## src/rtl/sign_apply_serial_if.sv

```systemverilog
// sign_apply_serial_if: handshake bundle for the digit-serial sign-apply unit.
//   Upstream side : InValid, InReady, Mag, Neg
//   Downstream    : OutValid, OutReady, Z, Ovf
// master = the environment driving operands and consuming results,
// slave  = the sign_apply_serial block itself.
interface sign_apply_serial_if #(parameter int width = 8);
  logic             InValid;
  logic             InReady;
  logic [width-1:0] Mag;
  logic             Neg;
  logic             OutValid;
  logic             OutReady;
  logic [width-1:0] Z;
  logic             Ovf;

  modport master (output InValid, Mag, Neg, OutReady,
                  input  InReady, OutValid, Z, Ovf);
  modport slave  (input  InValid, Mag, Neg, OutReady,
                  output InReady, OutValid, Z, Ovf);
endinterface

```

## src/rtl/sign_apply_serial.sv

```systemverilog
// sign_apply_serial: digit-serial sign-magnitude -> two's complement.
//   Z = Neg ? -Mag : Mag (mod 2^width), DW bits per cycle, LSB first.
//   -Mag is formed as ~Mag + 1: each digit is conditionally inverted and the
//   carry register, seeded with Neg, supplies the +1 and ripples between digits.
// Ports:
//   CLK  - clock, rising edge
//   RST  - synchronous reset, active high
//   io   - sign_apply_serial_if.slave (InValid/InReady/Mag/Neg in,
//          OutValid/OutReady/Z/Ovf out)
// Parameters: width >= 2, DW must divide width (DW = width -> one cycle).
module sign_apply_serial #(
  parameter int width = 8,
  parameter int DW    = 2
) (
  input  logic               CLK,
  input  logic               RST,
  sign_apply_serial_if.slave io
);
  localparam int ND = width / DW;
  localparam int CW = (ND > 1) ? $clog2(ND) : 1;

  typedef enum logic [1:0] {IDLE, BUSY, DONE} state_t;

  state_t                    state, nstate;
  logic [ND-1:0][DW-1:0]     mag_q;
  logic [ND-1:0][DW-1:0]     z_q;
  logic                      neg_q;
  logic                      carry_q;
  logic [CW-1:0]             cnt_q;
  logic                      ovf_q;
  logic                      ov_q;

  logic                      accept;
  logic                      last;
  logic [DW:0]               sum;

  // Only one operation in flight: ready in IDLE, or in DONE when the result
  // leaves on this same edge.
  assign io.InReady = !RST && ((state == IDLE) || (state == DONE && io.OutReady));
  assign accept     = io.InValid && io.InReady;
  assign last       = (cnt_q == CW'(ND - 1));

  // One DW-bit slice of the conditional-complement adder.
  assign sum = {1'b0, mag_q[cnt_q] ^ {DW{neg_q}}} + {{DW{1'b0}}, carry_q};

  always_comb begin
    nstate = state;
    case (state)
      IDLE: if (accept) nstate = BUSY;
      BUSY: if (last)   nstate = DONE;
      DONE: if (io.OutReady) nstate = accept ? BUSY : IDLE;
      default: nstate = IDLE;
    endcase
  end

  always_ff @(posedge CLK) begin
    if (RST) begin
      state   <= IDLE;
      mag_q   <= '0;
      z_q     <= '0;
      neg_q   <= 1'b0;
      carry_q <= 1'b0;
      cnt_q   <= '0;
      ovf_q   <= 1'b0;
      ov_q    <= 1'b0;
    end else begin
      state <= nstate;
      ov_q  <= (nstate == DONE);
      if (accept) begin
        mag_q   <= io.Mag;
        neg_q   <= io.Neg;
        carry_q <= io.Neg;
        cnt_q   <= '0;
        // -Mag fits only up to 2^(width-1); +Mag only below it.
        ovf_q   <= io.Neg ? (io.Mag[width-1] & (|io.Mag[width-2:0]))
                          : io.Mag[width-1];
      end else if (state == BUSY) begin
        z_q[cnt_q] <= sum[DW-1:0];
        carry_q    <= sum[DW];   // final carry-out simply dies here
        cnt_q      <= cnt_q + 1'b1;
      end
    end
  end

  assign io.Z        = z_q;
  assign io.Ovf      = ovf_q;
  assign io.OutValid = ov_q;

endmodule
```

## src/flat_wrapper.sv

```systemverilog
// flat-port wrapper written by rule: the top's interface ports become plain ports
module sign_apply_serial_flat 
#(
  parameter int width = 8,
  parameter int DW    = 2
)
  (CLK, RST, io_InValid, io_Mag, io_Neg, io_OutReady, io_InReady, io_OutValid, io_Z, io_Ovf);
  sign_apply_serial_if #(.width(width)) io_i ();
  input  logic CLK;
  input  logic RST;
  input wire logic [$bits(io_i.InValid)-1:0] io_InValid;
  input wire logic [$bits(io_i.Mag)-1:0] io_Mag;
  input wire logic [$bits(io_i.Neg)-1:0] io_Neg;
  input wire logic [$bits(io_i.OutReady)-1:0] io_OutReady;
  output wire logic [$bits(io_i.InReady)-1:0] io_InReady;
  output wire logic [$bits(io_i.OutValid)-1:0] io_OutValid;
  output wire logic [$bits(io_i.Z)-1:0] io_Z;
  output wire logic [$bits(io_i.Ovf)-1:0] io_Ovf;
  assign io_i.InValid = io_InValid;
  assign io_i.Mag = io_Mag;
  assign io_i.Neg = io_Neg;
  assign io_i.OutReady = io_OutReady;
  assign io_InReady = io_i.InReady;
  assign io_OutValid = io_i.OutValid;
  assign io_Z = io_i.Z;
  assign io_Ovf = io_i.Ovf;
  sign_apply_serial #(.width(width), .DW(DW)) u_core (.CLK(CLK), .RST(RST), .io(io_i));
endmodule
```

## config.mk

```make
export PLATFORM = ihp-sg13g2
export DESIGN_NAME = sign_apply_serial_flat
export DESIGN_NICKNAME = d
export VERILOG_FILES = /design/src/rtl/sign_apply_serial_if.sv /design/src/rtl/sign_apply_serial.sv /design/src/flat_wrapper.sv
export SDC_FILE = /design/constraint.sdc
export NUM_CORES = 1
export LEC_CHECK = 0
export BUFFER_PORTS_ARGS = -buffer_cell sg13g2_buf_4
export CORE_UTILIZATION = 57
export CTS_BUF_LIST = sg13g2_buf_8
export CTS_CLUSTER_SIZE = 7
export DETAILED_ROUTE_END_ITERATION = 8
export GPL_ROUTABILITY_DRIVEN = 0
export PLACE_DENSITY_LB_ADDON = 0.15
export SLEW_MARGIN = 15
export SYNTH_ARGS = -nofsm -noshare
export SYNTH_HDL_FRONTEND = slang
export SYNTH_SLANG_ARGS = --single-unit
```

## constraint.sdc

```tcl
create_clock -name CLK -period 1.15 [get_ports CLK]
set_input_delay 0.115 -clock CLK [delete_from_list [all_inputs] [get_ports CLK]]
set_output_delay 0.115 -clock CLK [all_outputs]
set_load 0.01 [all_outputs]
```

==> After elaboration in Yosys (flattened, before gate mapping) <==
Index checks and enable logic that the tools add are counted.
W data, S select, Z words.
{ "op_classes": {"n_addsub": 2, "muxes": 13, "bitwise": 3, "eq_ne": 4, "reduce_logical": 11, "order_cmp": 2} }
{ "ops": {"columns": ["cell", "count"], "rows": [
  ["$mux W2", 5],
  ["$bwmux W8", 1],
  ["$reduce_or A7 Y1", 1],
  ["$eq A2 B2 Y1 const B", 3],
  ["$pmux W2 S3", 1],
  ["$bmux W2 S2", 1],
  ["$demux W2 S2", 1],
  ["$logic_and A1 B1 Y1", 4],
  ["$mux W1", 4],
  ["$add A2 B1 Y3", 1],
  ["$lt A2 B3 Y1 const B", 1],
  ["$add A2 B1 Y2 const B", 1],
  ["$eq A2 B1 Y1 const B", 1],
  ["$ge A2 B1 Y1 const B", 1],
  ["$logic_not A2 Y1", 1],
  ["$reduce_and A2 Y1", 1],
  ["$reduce_bool A2 Y1", 1],
  ["$reduce_or A2 Y1", 1],
  ["$xor A2 B2 Y2", 1],
  ["$and A1 B1 Y1", 1],
  ["$logic_not A1 Y1", 1],
  ["$logic_or A1 B1 Y1", 1],
  ["$not A1 Y1", 1]
]} }
{ "totals": {"elab_cells": 49, "reg_bits": 24} }

==> Logic depth before layout (Yosys ltp) <==
Gate-level depths: netlist (run 1).
{ "logic_depth": {"depth_word": 9, "ltp_mapped": 6, "ltp_nobuf": 4} }

==> Worst setup path after synthesis (run 1) <==
OpenSTA, ideal clock, no wires.
{ "synth_timing": {"kind": "flip-flop to flip-flop", "start": "register u_core.cnt_q[1]", "end": "register u_core.z_q, in the netlist u_core.io.Z[7]", "slack_ns": 0.173, "path_stages_with_launch": 6, "required_time_ns": 1.033, "t_arrival_ns": 0.859, "path_buffers": 1, "synth_period_minus_slack_ns": 0.977, "setup_time_ns": 0.117, "path_cell_list": "dfrbpq_1 > mux2_1 > a221oi_1 > buf_2 > mux2_1 > nand2_1"} }
{ "synth_between": {"elab_chain_cells": 5} }
{ "synth_lines": {"columns": ["element", "line", "text"], "rows": [
  ["start, declared", "sign_apply_serial.sv:29", "logic [CW-1:0] cnt_q;"],
  ["start signal, assigned", "sign_apply_serial.sv:80", "cnt_q <= cnt_q + 1'b1;"],
  ["$bmux W2 S2 (tied with other cells)", "sign_apply_serial.sv:44", "assign sum = {1'b0, mag_q[cnt_q] ^ {DW{neg_q}}} + {{DW{1'b0}}, carry_q};"],
  ["$mux W2 (not written as such) or $logic_and A1 B1 Y1 (tied branches)", "sign_apply_serial.sv:44, sign_apply_serial.sv:78", null],
  ["$xor A2 B2 Y2 or $mux W2 (tied branches)", "sign_apply_serial.sv:44, sign_apply_serial.sv:78", null],
  ["$add A2 B1 Y3 or $demux W2 S2 (tied branches)", "sign_apply_serial.sv:44, sign_apply_serial.sv:78", null],
  ["$bwmux W8 (*)", "sign_apply_serial.sv:78", "z_q[cnt_q] <= sum[DW-1:0];"],
  ["end signal, assigned by index", "sign_apply_serial.sv:78", null],
  ["end, declared", "sign_apply_serial.sv:26", "logic [ND-1:0][DW-1:0] z_q;"]
]} }
Every way passes the cells marked *; elsewhere a longest branch is shown, timed or not. The select of a mux whose other input is x is not followed.
A chain may end at the register's enable or synchronous reset.

==> Worst setup path in the final report (run 1) <==
Same ends and word-level chain as after synthesis.

==> run_results.csv, run 1 <==
group,metric,value,unit
sta,setup_total_negative_slack,0,ns
place,pre_cts_ws,0.00735,ns
die,floorplan.rows,16,
synth,synthMostInstantiatedCell,"sg13g2_dfrbpq_1",
drt,drt_pre_antenna_iters,4,
global_route,grt_antenna_before_repair,0,
clock_tree,cts_hold_buffers,0,
synth,netlist_area,2400,µm²
global_route,globalRouteTotalUtil,6.51,%
die,io_pins,24,
die,dieWidth,99.9,µm
die,core_area,3890,µm²
sta,timing.final.max_slew_violations,0,
clock_tree,tritoncts_clock_tree,"done",
layout,syn_to_final_growth,25.5,%
global_route,grt_max_degree,9,
worst_setup_path,critPathCaptureType,"flop",
worst_setup_path,ff2ff_path_depth,5,
worst_setup_path,worstPathMaxFanout,7,
synth,synth_sequential_area_ratio,46.9,%
sta,timing.hold.ws,0.127,ns
synth,post-synth-top-area-cell,"sg13g2_dfrbpq_1",
die,start_util,61.8,%
synth,yosysTopAreaCellShare,46.9,%
drt,via_count,1082,
place,dpl.hpwl,3390,µm
synth,synthesis.instances,132,
run_status,run_status,"completed",
synth,netlist_top_cells_area,"sg13g2_dfrbpq_1 (47%), sg13g2_mux2_1 (7.6%), sg13g2_nand3_1 (5.3%)",
clock_tree,clkSinkCount,23,
sta,timing.final.hold_violations,0,
global_route,global_route.usage.metal2,16.8,%
layout,final.fill_count,166,
synth,synth.yosys.warnings,1,
clock_tree,clk_path_buf_depth,2,
layout,final_layout_size_suffix_gt1_share,22.1,%
min_path,class_of_the_tightest_hold_or_removal_check,"in2reg",
sta,period_needed,1.10,ns
place,place_area,2850,µm²
sta,clock_skew,0.00110,ns
worst_setup_path,worst-endpoint-arrival,1.12,ns
flow_run,max_cap_violations,0,
sta,finalCritPeriodShare,95.8,%
drt,drc_errors,0,
die,dieHeight,99.9,µm
layout,footprint_of_the_flip_flops_and_latches,1130,µm²
drt,wl_per_cell,22.9,µm
sta,worst_slack,0.0485,ns
sta,setup_violations,0,
clock_tree,cts_root_buf,"sg13g2_buf_8",
sta,tightest_slew,0.182,ns
global_route,gr-total-overflow,0,
global_route,busiest_layer,"Metal2",
worst_setup_path,r2r_start,"u_core.cnt_q[1]",
global_route,metal3_usage,10.1,%
global_route,use_metal4,0,%
synth,synth-seq-cells,23,
worst_setup_path,start_kind,"flop",
min_path,hp-start,"RST",
sta,worst_slew_margin_rel,92.7,%
synth,postSynth.topFlopCell,"sg13g2_dfrbpq_1",
drt,drtIter0Drc,93,
layout,layout.cells.non_filler,190,
sta,maximum_frequency_from_static_timing_analysis,908,MHz
clock_tree,clk_transition_reported_paths,0.03,ns
worst_setup_path,worst-setup-path-type,"reg2reg",
clock_tree,clk-insertion-delay-late,0.14,ns
sta,fanout_violations,0,
layout,multi_input_gate_area,1130,µm²
pwr,power.static_leakage,75.0,nW
die,floorplan.die_area,9980,µm²
drt,totalWireLength,4360,µm
place,place.detailed.instances,180,
global_route,via_count_of_the_first_global_routing_pass,1107,
layout,antenna-diode-count,0,
pwr,ir_drop,0.00888,V
synth,commonest_cells_in_the_synthesized_netlist,"sg13g2_dfrbpq_1 (23), sg13g2_nand3_1 (14), sg13g2_nand2_1 (12)",
synth,postSynthAreaPerCell,18.2,µm²
pwr,power-per-cell-area,640,nW/µm²
clock_tree,cts_max_level,2,
global_route,grt_first_pass_wirelength,6970,µm
place,port_buffers,23,
min_path,hold-path-cell-count,2,
worst_setup_path,cp_data_required_time,1.17,ns
worst_setup_path,crit_path_start,"u_core.cnt_q[1]",
layout,nets,204,
drt,vias_per_cell,5.69,
die,num_tap_cells,0,
layout,postLayoutCellArea,3020,µm²
synth,synth_cell_types,28,
drt,ant_nets,0,
clock_tree,cts_made_buffers,5,
## report_power, final
part           internal [mW]  switching, mW  total (mW)
Sequential              1.14         0.0312        1.18
Clock                  0.323          0.188       0.510
Combinational          0.132          0.111       0.243
Total                   1.60          0.330        1.93
## stage by stage
| step | util [%] | total power, mW |
|---|---|---|
| floorplan | - | 1.34 |
| global placement | 73.4 | 1.40 |
| detailed placement | 73.4 | 1.41 |
| CTS | 76.6 | 1.93 |
| global route | 77.5 | 2.00 |
| finish | 77.5 | 1.93 |
## worst max-delay path: stages, from the launching register on
cell	delay (ns)
sg13g2_dfrbpq_1	0.24
sg13g2_buf_1	0.16
sg13g2_mux4_1	0.23
sg13g2_or4_1	0.18
sg13g2_mux2_1	0.13
sg13g2_nand2_1	0.05
## cell families (layout without fill, tap and decap cells)
logic type      after synthesis  after routing  synth area share [%]
compound gates               13             13                  6.27
flops                        23             23                  46.9
xor+xnor                      3              3                  1.81
simple gates                 68             68                  26.7
mux                          13             13                  12.3
other cells                   1             23                 0.302
buf+inv                      11             47                  5.74
## cells in the final DEF (no fill, tap or decap), drive strengths merged, types with 5 or more instances in the layout
cell / Yosys / final
tiehi: 1 / 23
dfrbpq: 23 / 23
a21oi: 7 / 7
inv: 4 / 5
mux2: 10 / 10
buf: 7 / 42
nor2b: 12 / 12
nand2b: 7 / 7
nand2: 12 / 12
nand3: 14 / 14
nor2: 7 / 7
## flip-flops by register name, summed over array words and instances (netlist names)
register            cells
u_core.cnt_q            2
u_core.io.OutValid      1
u_core.neg_q            1
u_core.state            1
u_core.io.Ovf           1
u_core.mag_q            8
u_core.carry_q          1
u_core.io.Z             8
## layer usage
layer	routed length, µm	vias up	share of wire (%)
Metal5	0	-	0
Metal4	145	0	3.3
Metal3	1800	29	41
Metal2	2420	473	55
Metal1	-	580	-
## cell type report
class | instances | share of cell area (%)
inverters | 4 | 0.722
repair buffers | 37 | 14.7
tie cells | 23 | 5.54
multi-input cells | 97 | 37.5
clock buffers | 5 | 3.91
clock inverters | 1 | 0.181
flip-flops and latches | 23 | 37.4
## worst paths after layout
path	to	slack (ns)
max	u_core.io.Z[7]	0.05
min	u_core.io.Z[4]	0.13
max reg2reg	u_core.io.Z[7]	0.05
min reg2reg	u_core.io.Ovf	0.30
## repair_timing
| action | in CTS | in global routing |
|---|---|---|
| gates resized for setup | 1 | 3 |
| pin swaps | 0 | 1 |
| setup buffers | 0 | 4 |
| endpoints found under the setup margin | 1 | 8 |
Power figures use the tool's default switching activity.
==> inputs of run 2 (changes only) <==
--- a/config.mk
+++ b/config.mk
@@ -6,6 +6,7 @@
 export NUM_CORES = 1
 export LEC_CHECK = 0
 export BUFFER_PORTS_ARGS = -buffer_cell sg13g2_buf_4
+export CORE_MARGIN = 24
 export CORE_UTILIZATION = 57
 export CTS_BUF_LIST = sg13g2_buf_8
 export CTS_CLUSTER_SIZE = 7
==> run 2 against run 1 <==
Clock skew up 0.0015 ns. Fmax increased by 2.0%. Core utilization grew 0.91 points. Via count decreased by 1.6%. Register-to-register slack gained 0.02 ns. Critical path type unchanged. Largest power group unchanged.
==> run_results.csv, run 2 (same netlist as run 1, synthesis figures left out) <==
group,metric,value,unit
worst_setup_path,ff2ff_path_depth,6,
sta,clock_skew,0.00256,ns
worst_setup_path,cp_cell_sequence,"buf_2, mux4_1, buf_8, nand4_1, mux2_1, nand2_1",
drt,drc_errors,0,
min_path,hold-path-endpoint,"u_core.io.Ovf",
drt,via_count,1065,
worst_setup_path,setup.reg_to_reg.worst_slack,0.07,ns
die,io_pins,24,
pwr,power.static_leakage,75.4,nW
drt,drtIter0Drc,137,
layout,final.fill_count,159,
drt,detail_route.wirelength.metal2,2400,µm
die,dieWidth,113,µm
die,dieHeight,113,µm
place,pre_cts_ws,0.0401,ns
die,floorplan.die_area,12800,µm²
drt,totalWireLength,4320,µm
flow_run,max_cap_violations,0,
worst_setup_path,worstPathMaxFanout,8,
sta,rsz0062_at_grt,"no",
clock_tree,tritoncts_clock_tree,"done",
clock_tree,clk-insertion-delay-late,0.14,ns
drt,wl_per_cell,22.4,µm
global_route,via_count_of_the_first_global_routing_pass,1071,
sta,fanout_violations,0,
clock_tree,cts_made_buffers,5,
worst_setup_path,r2r_start,"u_core.cnt_q[1]",
layout,multi_input_gate_area,1130,µm²
run_status,run_status,"completed",
place,place_area,2880,µm²
clock_tree,cts_root_buf,"sg13g2_buf_8",
layout,footprint_of_the_flip_flops_and_latches,1130,µm²
sta,setup_total_negative_slack,0,ns
layout,postLayoutCellArea,3070,µm²
drt,metal4RoutedLength,77,µm
worst_setup_path,worst-setup-path-type,"reg2reg",
clock_tree,clk_transition_reported_paths,0.03,ns
min_path,class_of_the_tightest_hold_or_removal_check,"in2reg",
min_path,hp-start,"io_Mag[7]",
pwr,ir_drop,0.00447,V
layout,nets,207,
layout,final_layout_size_suffix_gt1_share,22.3,%
worst_setup_path,critPathCaptureType,"flop",
clock_tree,clk_path_buf_depth,2,
worst_setup_path,cp_data_required_time,1.18,ns
sta,maximum_frequency_from_static_timing_analysis,926,MHz
pwr,switching_share,17.1,%
die,num_tap_cells,0,
clock_tree,cts_hold_buffers,0,
sta,period_needed,1.08,ns
clock_tree,clkSinkCount,23,
layout,syn_to_final_growth,27.9,%
layout,layout.cells.non_filler,193,
pwr,power.share.clock,26.5,%
sta,timing.final.hold_violations,0,
layout,antenna-diode-count,0,
die,core_area,3920,µm²
sta,setup_violations,0,
global_route,grt_first_pass_wirelength,6750,µm
layout,layout.cells.most_common,"sg13g2_buf_4",
sta,worst_slack,0.0698,ns
layout,mostFrequentLayoutCells,"sg13g2_buf_4 (24), sg13g2_tiehi (23), sg13g2_dfrbpq_1 (22)",
pwr,comb_power_share,12.8,%
drt,ant_nets,0,
global_route,grt_max_degree,9,
sta,timing.hold.ws,0.141,ns
worst_setup_path,crit_slowest_cell,"sg13g2_dfrbpq_1",
sta,timing.final.max_slew_violations,0,
global_route,grt_antenna_before_repair,0,
clock_tree,cts_max_level,2,
min_path,hold-path-cell-count,3,
sta,finalCritPeriodShare,93.9,%
pwr,power-per-cell-area,631,nW/µm²
die,floorplan.rows,16,
drt,metal3_wirelength,1840,µm
global_route,gr-total-overflow,0,
place,dpl.hpwl,3360,µm
drt,vias_per_cell,5.52,
place,port_buffers,23,
drt,drt_pre_antenna_iters,4,
place,place.detailed.instances,182,
pwr,netSwitchingPower,332,µW
die,start_util,61.3,%
global_route,globalRouteTotalUtil,4.89,%
pwr,internal_power,1.61,mW
drt,maxUsedRoutingLayer,"Metal4",
worst_setup_path,critical_path.max_stage_delay,0.25,ns
sta,tightest_slew,0.212,ns
worst_setup_path,start_kind,"flop",
pwr,power.sequential.fraction,60.7,%
sta,worst_slew_margin_rel,91.5,%
worst_setup_path,worst-endpoint-arrival,1.11,ns
worst_setup_path,r2r-end,"u_core.io.Z[7]",
run 2: cell count changes in the layout (fill, tap and decap cells not counted):
cell	previous run	this run
sg13g2_buf_2	5	3
sg13g2_buf_1	9	11
sg13g2_buf_4	23	24
sg13g2_buf_8	5	7
run 2: worst max-delay path by stage:
stage | startpoint | to | slack, ns | cells after the start
after floorplan | u_core.cnt_q[1] | u_core.io.Z[7] | 0.17 | 5
after global placement | u_core.state[0] | u_core.mag_q[5] | 0.04 | 4
after detailed placement | u_core.state[0] | u_core.mag_q[3] | 0.04 | 4
after CTS | u_core.state[0] | u_core.mag_q[3] | 0.03 | 4
after global routing | u_core.cnt_q[0] | u_core.io.Z[3] | 0.01 | 5
final | u_core.cnt_q[1] | u_core.io.Z[7] | 0.07 | 6
run 2: timing repair:
action | CTS | global route
hold endpoints to repair | 0 | 0
resized for setup | 1 | 2
setup buffers | 0 | 5
setup endpoints to repair | 1 | 14
pin swaps | 0 | 1
run 2: power groups by stage:
stage / clock network, mW / logic, mW / registers, mW
floorplan: 0 / 0.168 / 1.17
global placement: 0 / 0.222 / 1.18
detailed placement: 0 / 0.228 / 1.18
CTS: 0.527 / 0.228 / 1.18
global route: 0.559 / 0.270 / 1.18
finish: 0.514 / 0.249 / 1.18
run 2: final cells by class:
| cell class | instances | share of cell area [%] |
|---|---|---|
| multi-input combinational | 97 | 36.8 |
| sequential | 23 | 36.7 |
| timing repair buffer | 40 | 16.4 |
| tie | 23 | 5.43 |
| clock buffer | 5 | 3.84 |
| inverter | 4 | 0.708 |
| clock inverter | 1 | 0.177 |
run 2: metal layers:
metal | track usage, % | vias to the layer above
Metal5 | 0 | -
Metal4 | 0 | 0
Metal3 | 7.36 | 19
Metal2 | 12.8 | 459
Metal1 | - | 587
run 2: stage by stage:
stage / utilization (%) / total power [mW]
after floorplan: - / 1.34
after global routing: 78.4 / 2.01
final: 78.4 / 1.94
after CTS: 76.8 / 1.93
after detailed placement: 73.6 / 1.41
after global placement: 73.6 / 1.40
run 2: critical path: cells and delay by family (launching register included):
kind                   cells  cell delay, ns
buffers and inverters      2            0.27
flip-flops                 1            0.25
AND/OR/NAND/NOR            2            0.15
multiplexers               2            0.30
==> inputs of run 3 (changes only) <==
--- a/config.mk
+++ b/config.mk
@@ -7,7 +7,7 @@
 export LEC_CHECK = 0
 export BUFFER_PORTS_ARGS = -buffer_cell sg13g2_buf_4
 export CORE_MARGIN = 24
-export CORE_UTILIZATION = 57
+export CORE_UTILIZATION = 40
 export CTS_BUF_LIST = sg13g2_buf_8
 export CTS_CLUSTER_SIZE = 7
 export DETAILED_ROUTE_END_ITERATION = 8
==> run 3 against run 2 <==
Power about the same. Sequential power hardly changed. Hold slack better by 0.011 ns. Via count rose by 0.94%. Register-to-register slack lost 0.02 ns. Sequential share of layout area increased by 0.36 points. Clock skew shrank 0.0011 ns. Die area up 24%. Critical path depth decreased by 2. First-iteration DRC count fell by 54%.
==> run_results.csv, run 3 (same netlist as run 1, synthesis figures left out) <==
group,metric,value,unit
drt,wl_per_cell,22.2,µm
pwr,power-per-cell-area,638,nW/µm²
sta,setup_total_negative_slack,0,ns
pwr,power.static_leakage,175,nW
sta,clock_skew,0.00150,ns
flow_run,max_cap_violations,0,
clock_tree,clk-insertion-delay-late,0.14,ns
place,place.detailed.instances,182,
worst_setup_path,critical_path.max_stage_delay,0.35,ns
worst_setup_path,path_buf_inv,1,
global_route,grt_first_pass_wirelength,6740,µm
worst_setup_path,crit_slowest_cell,"sg13g2_nand3b_1",
clock_tree,clk_path_buf_depth,2,
clock_tree,clk_transition_reported_paths,0.03,ns
sta,period_needed,1.10,ns
sta,worst_slack,0.0535,ns
clock_tree,postCtsResizedCells,0,
sta,tightest_slew,0.383,ns
place,port_buffers,23,
worst_setup_path,cp_data_required_time,1.17,ns
pwr,ir_drop,0.00468,V
worst_setup_path,setup.reg_to_reg.worst_slack,0.05,ns
worst_setup_path,start_kind,"flop",
die,io_pins,24,
sta,finalCritPeriodShare,95.3,%
clock_tree,tritoncts_clock_tree,"done",
layout,finish.utilization,54.8,%
worst_setup_path,worstPathMaxFanout,8,
die,dieWidth,125,µm
sta,rsz0062_at_grt,"no",
die,num_tap_cells,0,
die,floorplan.rows,19,
place,place_area,2900,µm²
layout,postLayoutCellArea,3040,µm²
die,start_util,43.3,%
run_status,run_status,"completed",
die,dieHeight,125,µm
clock_tree,cts_hold_buffers,0,
clock_tree,cts_root_buf,"sg13g2_buf_8",
die,core_area,5550,µm²
clock_tree,clkSinkCount,23,
clock_tree,cts_post_setup_buffers_inserted,0,
worst_setup_path,worst-setup-path-type,"reg2reg",
global_route,globalRouteTotalUtil,3.87,%
worst_setup_path,worst-endpoint-arrival,1.12,ns
drt,via_count,1075,
pwr,p_total,1.94,mW
global_route,via_count_of_the_first_global_routing_pass,1113,
sta,timing.final.hold_violations,0,
sta,maximum_frequency_from_static_timing_analysis,912,MHz
drt,drt_pre_antenna_iters,4,
worst_setup_path,critPathCaptureType,"flop",
drt,drtIter0Drc,63,
layout,nets,204,
drt,totalWireLength,4220,µm
global_route,grt_max_degree,9,
global_route,gr-total-overflow,0,
die,floorplan.die_area,15700,µm²
drt,drc_errors,0,
layout,layout.cells.non_filler,190,
worst_setup_path,cp_cell_sequence,"nor2_1, nand3b_1, buf_8, mux2_1",
min_path,class_of_the_tightest_hold_or_removal_check,"in2reg",
drt,vias_per_cell,5.66,
sta,timing.final.max_slew_violations,0,
sta,worst_slew_margin_rel,84.7,%
global_route,grt_antenna_before_repair,0,
worst_setup_path,timing.critical_path.max_delay_family,"simple AND/OR/NAND/NOR gates",
clock_tree,cts_max_level,2,
layout,mostFrequentLayoutCells,"sg13g2_buf_4 (23), sg13g2_dfrbpq_1 (23), sg13g2_tiehi (23)",
sta,timing.hold.ws,0.152,ns
layout,syn_to_final_growth,26.5,%
drt,ant_nets,0,
clock_tree,cts_made_buffers,5,
sta,setup_violations,0,
place,pre_cts_ws,0.0540,ns
sta,fanout_violations,0,
layout,final_layout_size_suffix_gt1_share,20.5,%
layout,antenna-diode-count,0,
place,dpl.hpwl,3440,µm
-- run 3: area by class of cell --
class	instances	area (µm²)
Sequential cell	23	1130
Clock inverter	1	5.44
Inverter	4	21.8
Multi-Input combinational cell	97	1130
Fill cell	309	2510
Timing Repair Buffer	37	470
Clock buffer	5	118
Tie cell	23	167
-- run 3: power breakdown --
| group | internal [mW] | switching (mW) |
|---|---|---|
| clock network | 0.323 | 0.202 |
| logic | 0.135 | 0.106 |
| registers | 1.14 | 0.0292 |
-- run 3: final timing paths --
kind         cells after the start            start              end
min reg2reg                      2    u_core.io.Ovf    u_core.io.Ovf
max                              4  u_core.state[0]  u_core.mag_q[0]
min                              3        io_Mag[7]    u_core.io.Ovf
max reg2reg                      4  u_core.state[0]  u_core.mag_q[0]
-- run 3: routing by layer --
layer | up-vias | wire [µm] | track usage (%)
Metal3 | 16 | 1940 | 6.45
Metal5 | - | 4 | 0
Metal2 | 476 | 2230 | 9.33
Metal1 | 581 | - | -
Metal4 | 2 | 44 | 0
-- run 3: worst min-delay path: cells and delay by family --
family	cells	cell delay (ns)
compound gates	1	0.05
buf+inv	1	0.06
simple gates	1	0.04
